--- src/rtl/bcd_serial_addsub.sv ---
// Digit-serial packed-BCD adder/subtractor: one shared digit adder, LSD first,
// valid/ready handshakes on operand and result sides, non-BCD digit flag.
module bcd_serial_addsub #(
    parameter int unsigned DIGITS = 4
) (
    input  logic                clk,
    input  logic                reset,
    input  logic                in_valid,
    output logic                in_ready,
    input  logic [4*DIGITS-1:0] a,
    input  logic [4*DIGITS-1:0] b,
    input  logic                sub,
    input  logic                cin,
    output logic                out_valid,
    input  logic                out_ready,
    output logic [4*DIGITS-1:0] sum,
    output logic                cout,
    output logic                err
);

    localparam int unsigned W  = 4 * DIGITS;
    localparam int unsigned CW = (DIGITS > 1) ? $clog2(DIGITS) : 1;
    localparam logic [CW-1:0] LAST = CW'(DIGITS - 1);

    localparam logic [1:0] IDLE = 2'd0;
    localparam logic [1:0] RUN  = 2'd1;
    localparam logic [1:0] DONE = 2'd2;

    logic [1:0]    state;
    logic [1:0]    state_next;
    logic [CW-1:0] cnt;
    logic [W-1:0]  a_r;
    logic [W-1:0]  b_r;
    logic          sub_r;
    logic          carry;

    logic [3:0]    a_dig;
    logic [3:0]    b_dig;
    logic [3:0]    b_eff;
    logic [4:0]    t;
    logic [3:0]    digit;
    logic          carry_next;
    logic          dig_bad;
    logic [W+3:0]  sum_ext;

    // State register
    always_ff @(posedge clk) begin
        if (reset) begin
            state <= IDLE;
        end else begin
            state <= state_next;
        end
    end

    // Next-state logic
    always_comb begin
        state_next = state;
        case (state)
            IDLE:    if (in_valid) state_next = RUN;
            RUN:     if (cnt == LAST) state_next = DONE;
            DONE:    if (out_ready) state_next = IDLE;
            default: state_next = IDLE;
        endcase
    end

    // Shared digit adder working on the lowest digit of the shifting operands
    always_comb begin
        a_dig      = a_r[3:0];
        b_dig      = b_r[3:0];
        b_eff      = sub_r ? 4'(4'd9 - b_dig) : b_dig;
        t          = 5'(a_dig) + 5'(b_eff) + 5'(carry);
        digit      = t[3:0];
        carry_next = 1'b0;
        if (t > 5'd9) begin
            digit      = 4'(t + 5'd6);
            carry_next = 1'b1;
        end
        dig_bad    = (a_dig > 4'd9) || (b_dig > 4'd9);
        sum_ext    = {digit, sum};
    end

    // Handshake flags registered from the upcoming state
    always_ff @(posedge clk) begin
        if (reset) begin
            in_ready  <= 1'b1;
            out_valid <= 1'b0;
        end else begin
            in_ready  <= (state_next == IDLE);
            out_valid <= (state_next == DONE);
        end
    end

    // Operand capture, digit-serial datapath and result registers
    always_ff @(posedge clk) begin
        if (reset) begin
            cnt   <= '0;
            a_r   <= '0;
            b_r   <= '0;
            sub_r <= 1'b0;
            carry <= 1'b0;
            sum   <= '0;
            cout  <= 1'b0;
            err   <= 1'b0;
        end else begin
            case (state)
                IDLE: begin
                    if (in_valid) begin
                        a_r   <= a;
                        b_r   <= b;
                        sub_r <= sub;
                        carry <= sub ? 1'b1 : cin;
                        cnt   <= '0;
                    end
                end
                RUN: begin
                    a_r   <= a_r >> 4;
                    b_r   <= b_r >> 4;
                    carry <= carry_next;
                    // result digits enter at the top and shift down into place
                    sum   <= sum_ext[W+3:4];
                    err   <= ((cnt == '0) ? 1'b0 : err) | dig_bad;
                    if (cnt == LAST) begin
                        cout <= carry_next;
                        cnt  <= '0;
                    end else begin
                        cnt  <= cnt + CW'(1);
                    end
                end
                default: ;
            endcase
        end
    end

endmodule

--- config.mk ---
export PLATFORM = ihp-sg13g2
export DESIGN_NAME = bcd_serial_addsub
export DESIGN_NICKNAME = d
export VERILOG_FILES = /design/src/rtl/bcd_serial_addsub.sv
export SDC_FILE = /design/constraint.sdc
export NUM_CORES = 1
export LEC_CHECK = 0
export BUFFER_PORTS_ARGS = -buffer_cell sg13g2_buf_4
export CORE_UTILIZATION = 40
export CTS_BUF_LIST = sg13g2_buf_4 sg13g2_buf_8 sg13g2_buf_16
export CTS_CLUSTER_SIZE = 5
export DETAILED_ROUTE_END_ITERATION = 7
export GPL_TIMING_DRIVEN = 0
export HOLD_SLACK_MARGIN = 0.05
export PLACE_DENSITY = 0.62
export SLEW_MARGIN = 5
export SYNTH_ARGS = -nofsm -noshare
export SYNTH_HDL_FRONTEND = slang
export SYNTH_SLANG_ARGS = --single-unit
--- constraint.sdc ---
create_clock -name clk -period 1.8 [get_ports clk]
set_clock_uncertainty 0.2 [all_clocks]
set_input_delay 0.36 -clock clk [delete_from_list [all_inputs] [get_ports clk]]
set_output_delay 0.36 -clock clk [all_outputs]
set_load 0.02 [all_outputs]
==> results of run 1 <==
-- timing repair --
| item | in CTS | in global routing |
|---|---|---|
| endpoints found under the hold margin | 37 | 0 |
| endpoints found under the setup margin | 4 | 13 |
| pin swaps | 2 | 3 |
| gates cloned | 0 | 0 |
| gates resized for setup | 2 | 6 |
| setup buffers | 5 | 7 |
| hold buffers | 35 | 0 |
-- final cells by class --
cell class	count	share of cell area (%)
Sequential cell	57	32.6
Multi-Input combinational cell	300	31.1
Timing Repair Buffer	128	19.4
Clock buffer	17	8.63
Tie cell	57	4.82
Buffer	28	2.56
Clock inverter	7	0.444
Inverter	7	0.444
-- sequential cells by signal (all words and copies together), names as in the netlist --
register	cells
a_r	16
b_r	16
carry	1
cnt	2
cout	1
err	1
in_ready	1
state	2
sub_r	1
sum	16
-- worst max-delay path, cell delays in order, from the launching register on --
cell	delay, ns
dfrbpq_1	0.27
xor2_1	0.16
a21o_2	0.21
a221oi_1	0.18
buf_2	0.14
a21oi_1	0.04
a221oi_1	0.16
nand3_1	0.11
o21ai_1	0.09
-- per-stage QoR --
stage                     hold WS [ns]  setup TNS, ns  util [%]  total power, mW  area (um2)
after global placement          0.0902              0      49.7             2.22        6940
after global routing            0.0754       -0.00207      61.5             4.31        8580
after detailed placement        0.0955         -0.203      51.0             2.25        7120
after CTS                       0.0578              0      61.0             4.17        8510
after floorplan                 0.0844              0         -             2.08        6120
final                           0.0738              0      61.5             4.16        8580
-- per-layer routing --
| layer | GRT usage (%) | routed length, um | part of all wire, % | up-vias |
|---|---|---|---|---|
| Metal1 | - | - | - | 1737 |
| Metal2 | 21.0 | 7440 | 56 | 1446 |
| Metal3 | 11.7 | 5390 | 41 | 85 |
| Metal4 | 0.0384 | 469 | 3.5 | 0 |
| Metal5 | 0 | 0 | 0 | - |
-- placed cells by master, fill, tap and decap left out, drive strengths merged, types with 2 or more instances in the layout --
cell type    Yosys  final
nor3            10     10
a21oi           77     77
or3              4      4
nor2            46     46
xor2             4      4
a21o             6      6
dlygate4sd3      0     35
nand3            5      5
nor2b            2      2
nand2           86     86
a221oi           4      4
tiehi            1     57
o21ai           22     22
inv              7     14
a22oi           11     11
and3             2      2
xnor2            8      8
nand2b           2      2
and2             3      3
buf             28    138
dfrbpq          57     57
or2              3      3
-- report_power, final --
| group | switching, mW | internal (mW) |
|---|---|---|
| Clock | 0.497 | 1.37 |
| Combinational | 0.254 | 0.215 |
| Sequential | 0.0336 | 1.80 |
| Total | 0.784 | 3.38 |
-- cell families (layout without fill, tap and decap cells) --
group,count (synthesis),after routing,synth area share [%]
other,1,57,0.127
buffers and inverters,35,187,4.48
XOR/XNOR,12,12,3.05
multiplexers,1,1,0.317
AND/OR/NAND/NOR,167,167,22.9
flip-flops,57,57,48.8
AO/OA/AOI/OAI,120,120,20.3
-- worst max-delay path by stage --
stage / to / cells after the start / slack, ns / from
final: sum[13] / 8 / 0.13 / sub_r
after global routing: sum[15] / 9 / -0.002 / sub_r
after CTS: sum[14] / 11 / 0.02 / b_r[1]
after detailed placement: sum[13] / 9 / -0.09 / b_r[1]
after global placement: sum[13] / 7 / 0.05 / sub_r
after floorplan: sum[13] / 7 / 0.27 / sub_r
==> run metrics, run 1 <==
status complete, but fails checks; failing checks fanout limit; Area contributors post-synth dfrbpq_1 49%, a21oi_1 12%, nand2_1 11%; most frequent cell after synthesis nand2_1; clk root buf buf_4; Critical R2R Capture sum[13]; Clock Sinks 57; #FFs+latches synth 57; leading area contributor after synthesis dfrbpq_1; Synthesis Warnings 1; Remaining DRCs 0; drt wl/cell 22.1 um; f_max 599 MHz; FF-to-FF path depth 8; global-route wire length before repair 21500 um; # setup viols final 0; power density cells 485 nW/um2; I/O pin total 58; Final Critical Period 1.67 ns; Mean Syn Cell Area 14.5 um2; drt via density 5.44; Arr. time, crit path 1.79 ns; Port Buf Inserts 56; DRT iter0 DRCs 261; final setup margin 0.132 ns; antenna cells 0; Routed WL 13300 um; largest net degree at the start of global routing 17; number of fillers in the final layout 735; post-route ant nets 0; placer congestion estimate 0.491; Tightest Hold Check Type input pin to flip-flop; initial cell density of the core 41.0%; min-delay src in_valid; Synth cell types 29; placed cells 530; Leak Pwr 400 nW; Die H 155 um; Slew headroom 87.0%; worst-margin pin slew 0.326 ns; TAP cells 0; CTS Buf Count 17; core area 13900 um2; Final nets 634; Reg clk slew, reported paths 0.03 ns; worst vdd ir 6.49 mV; die area 23900 um2; Detail Placement HPWL 9880 um; r2r startpoint sub_r; max-capacitance violation count 0; clock latency on the worst-skew pair 0.45 ns; row cnt 31; Hold Path End sub_r; total number of H-tree levels 4; Synth top cells by count 86 x nand2_1, 76 x a21oi_1, 57 x dfrbpq_1; vias in the first global route 3335; Final Hold Vio Count 0; crit end category flip-flop; register area 2790 um2; layout cell share with drive strength beyond 1 14.6%; Multi-input gate area 2670 um2; setup slack, reg-to-reg 0.13 ns; Non-Filler Instances 601; mapped cell area 5720 um2; Layout area overhead 50.0%; register area share after synthesis 48.8%; final period utilization 92.7%; pre-CTS setup slack -0.0935 ns; DR vias 3268; Pre-antenna DRT Iters 4; max-fanout violation count 1; CP Launch Type flip-flop; Die W 155 um; Slew Viols, Final 0; global route overflow 0; data required time at the worst endpoint 1.93 ns; fraction of post-synthesis cell area in the top cell type by area 48.8%; total track usage 7.91%; initial antenna violation count 0; Top FF cell, synth dfrbpq_1; hold depth 5; Crit Path Class flip-flop to flip-flop; Gate Count Post-Synth 393; TritonCTS clock tree built; CP max FO 6; clk buf depth 2
Power figures use the tool's default switching activity.
==> run 2, diff against run 1 <==
- ABC_AREA: default -> 1
- CAP_MARGIN: default -> 20
- PLACE_DENSITY: 0.62 -> default
- PLACE_DENSITY_LB_ADDON: default -> 0.3
==> run metrics, run 2 <==
Top cell by count, worst path buf_1; Remaining DRCs 0 (unchanged); Port Buf Inserts 56 (unchanged); I/O pin total 58 (unchanged); Final Hold Vio Count 0 (unchanged); Top FF cell, synth dfrbpq_1; most frequent cell after synthesis dfrbpq_1; Critical Path Start state[1]; Non-Filler Instances 517 (-14%); CP Cell Sequence inv_1, nand2_1, inv_1, nor2_1, buf_1, buf_1, buf_1, buf_2, a22oi_1, nor2_1; vias in the first global route 2852 (-14%); Leak Pwr 342 nW (-14%); Gate Count Post-Synth 325 (-17%); f_max 616 MHz (+2.8%); Arr. time, crit path 1.74 ns (-0.05 ns); crit path buf inv count 6 (+5); setup slack, reg-to-reg 0.18 ns (+0.05 ns); Pre-antenna DRT Iters 6 (+2); worst vdd ir 6.77 mV (+4.4%); antenna cells 0 (unchanged); max-capacitance violation count 0 (unchanged); crit end category flip-flop; CP delay by family, top buffers and inverters; clk buf depth 2 (unchanged); register area 2790 um2 (unchanged); total track usage 8.03% (+0.12 points); global-route wire length before repair 19100 um (-11%); CTS Buf Count 17 (unchanged); Layout area overhead 53.6%; max incr delay on CP 0.20 ns (-0.07 ns); status complete, but fails checks; Hold Path End a_r[5]; Slew Viols, Final 0 (unchanged); register area share after synthesis 54.7% (+5.8 points); Critical R2R Capture a_r[14]; drt wl/cell 23.3 um (+5.3%); fraction of post-synthesis cell area in the top cell type by area 54.7% (+5.8 points); core area 12300 um2 (-12%); hold depth 2 (-3); CP max FO 8 (+2); TritonCTS clock tree built; worst-margin pin slew 0.330 ns (+0.00379 ns); Synthesis Warnings 1 (unchanged); Detail Placement HPWL 9040 um (-8.5%); Clock Power Share 44.0% (-0.8 points); global route overflow 0 (unchanged); crit path max-delay cell type dfrbpq_1; Reg clk slew, reported paths 0.03 ns (about the same); Tightest Hold Check Type flip-flop to flip-flop; clock latency on the worst-skew pair 0.46 ns (about the same); Die H 148 um (-4.3%); initial cell density of the core 41.5% (+0.48 points); RSZ-0062 raised after global routing no; placed cells 457 (-14%); die area 21900 um2 (-8.3%); Crit Path Class flip-flop to flip-flop; Worst Hold Slack 0.100 ns (+0.0264 ns); number of fillers in the final layout 632 (-14%); r2r startpoint state[1]; Area contributors post-synth dfrbpq_1 55%, a21oi_1 8.0%, o21ai_1 7.8%; leading area contributor after synthesis dfrbpq_1; FF-to-FF path depth 10 (+2); CP Launch Type flip-flop; layout cell share with drive strength beyond 1 16.8% (+2.2 points); Multi-input gate area 2000 um2 (-25%); Clock Sinks 57 (unchanged); Synth top cells by count 57 x dfrbpq_1, 45 x a21oi_1, 44 x o21ai_1; Final Critical Period 1.62 ns (-0.0451 ns); Slew headroom 86.9% (-0.15 points); sw power 0.782 mW (-0.25%); max-fanout violation count 1 (unchanged); Top Registers a_r x16, b_r x16, sum x16; DR vias 2723 (-17%); # setup viols final 0 (unchanged); post-route ant nets 0 (unchanged); Mean Syn Cell Area 15.7 um2 (+8.0%); clk root buf buf_4; Sw Share 18.6% (-0.25 points); min-delay src a_r[9]; largest net degree at the start of global routing 17 (unchanged); placer congestion estimate 0.505 (+2.8%); TAP cells 0 (unchanged); Routed WL 12000 um (-9.4%); drt via density 5.27 (-3.1%); initial antenna violation count 0 (unchanged); Die W 148 um (-4.3%); Flop pwr share 44.5% (+0.5 points); data required time at the worst endpoint 1.92 ns (about the same); failing checks fanout limit; mapped cell area 5110 um2 (-11%); #FFs+latches synth 57 (unchanged); total number of H-tree levels 4 (unchanged); Comb pwr share 11.5% (+0.2 points); Int Pwr 3.43 mW (+1.4%); Final nets 550 (-13%); final period utilization 90.2% (-2.5 points); DRT iter0 DRCs 181 (-31%); power density cells 537 nW/um2 (+11%); row cnt 29 (-6.5%); Synth cell types 21 (-28%); commonest non-fill, non-tap cells in the layout 57 x dfrbpq_1, 57 x tiehi, 57 x buf_4, 45 x a21oi_1, 44 x o21ai_1
==> run 2: cell types whose count changed in the layout (fill, tap and decap cells not counted), sizes merged, moves of 7 or more <==
| cell | before | now |
|---|---|---|
| a21oi | 77 | 46 |
| o21ai | 22 | 44 |
| nor3 | 10 | 3 |
| nand2b | 2 | 18 |
| nor2 | 46 | 24 |
| buf | 138 | 114 |
| inv | 14 | 35 |
| nand2 | 86 | 42 |
==> run 2: timing repair <==
action,in CTS,in global routing
hold buffers,36,0
resized for setup,0,2
endpoints found under the setup margin,0,3
endpoints found under the hold margin,38,0
setup buffers,0,0
==> run 2: how the worst max path moves through the flow <==
stage	to	cells past startpoint
after floorplan	sum[13]	13
after global routing	b_r[9]	10
after global placement	b_r[0]	8
after detailed placement	a_r[14]	10
final	a_r[14]	10
after CTS	a_r[14]	10
==> run 2: logic make-up (layout without fill, tap and decap cells) <==
kind of cell              Yosys count  count (layout)  synth area share [%]
and+or+nand+nor                   104             104                  17.0
AOI/OAI and AO/OA                 106             106                  19.9
xor gates and xnor gates            8               8                  2.27
buffers and inverters              49             185                  5.97
other                               1              57                 0.142
DFF                                57              57                  54.7
==> run 2: per-layer routing <==
layer	track usage, %	vias up	wire length, um
Metal1	-	1455	-
Metal2	21.9	1177	6550
Metal3	11.2	88	4760
Metal4	0.295	3	715
Metal5	0	-	21
==> run 2: per-stage QoR <==
stage	power, mW	TNS [ns]	cell area (um2)	util [%]	setup slack, ns
floorplan	2.14	0	5510	-	0.443
global placement	2.29	0	6330	51.4	0.172
detailed placement	2.32	-0.0608	6470	52.5	-0.0211
CTS	4.23	0	7840	63.6	0.147
global route	4.35	0	7840	63.7	0.00480
finish	4.21	0	7840	63.7	0.177
==> run 2: area by class of cell <==
type                            instances  share of cell area, %
Clock inverter                          7                  0.486
Sequential cell                        57                   35.6
Multi-Input combinational cell        218                   25.5
Clock buffer                           17                   9.44
Inverter                               28                   1.94
Timing Repair Buffer                  112                   19.8
Buffer                                 21                   1.94
Tie cell                               57                   5.28
==> run 2: power groups by stage <==
stage / Clock [mW] / Combinational, mW / Sequential (mW)
6_report: 1.85 / 0.485 / 1.87
5_1_grt: 1.94 / 0.537 / 1.88
4_1_cts: 1.88 / 0.480 / 1.87
3_5_place_dp: 0 / 0.427 / 1.89
3_3_place_gp: 0 / 0.401 / 1.89
2_1_floorplan: 0 / 0.241 / 1.90
==> run 2: worst min-delay path, delay by kind of cell (launching register included) <==
family | cells | cell delay (ns)
and+or+nand+nor | 1 | 0.04
DFF | 1 | 0.18
AOI/OAI and AO/OA | 1 | 0.05
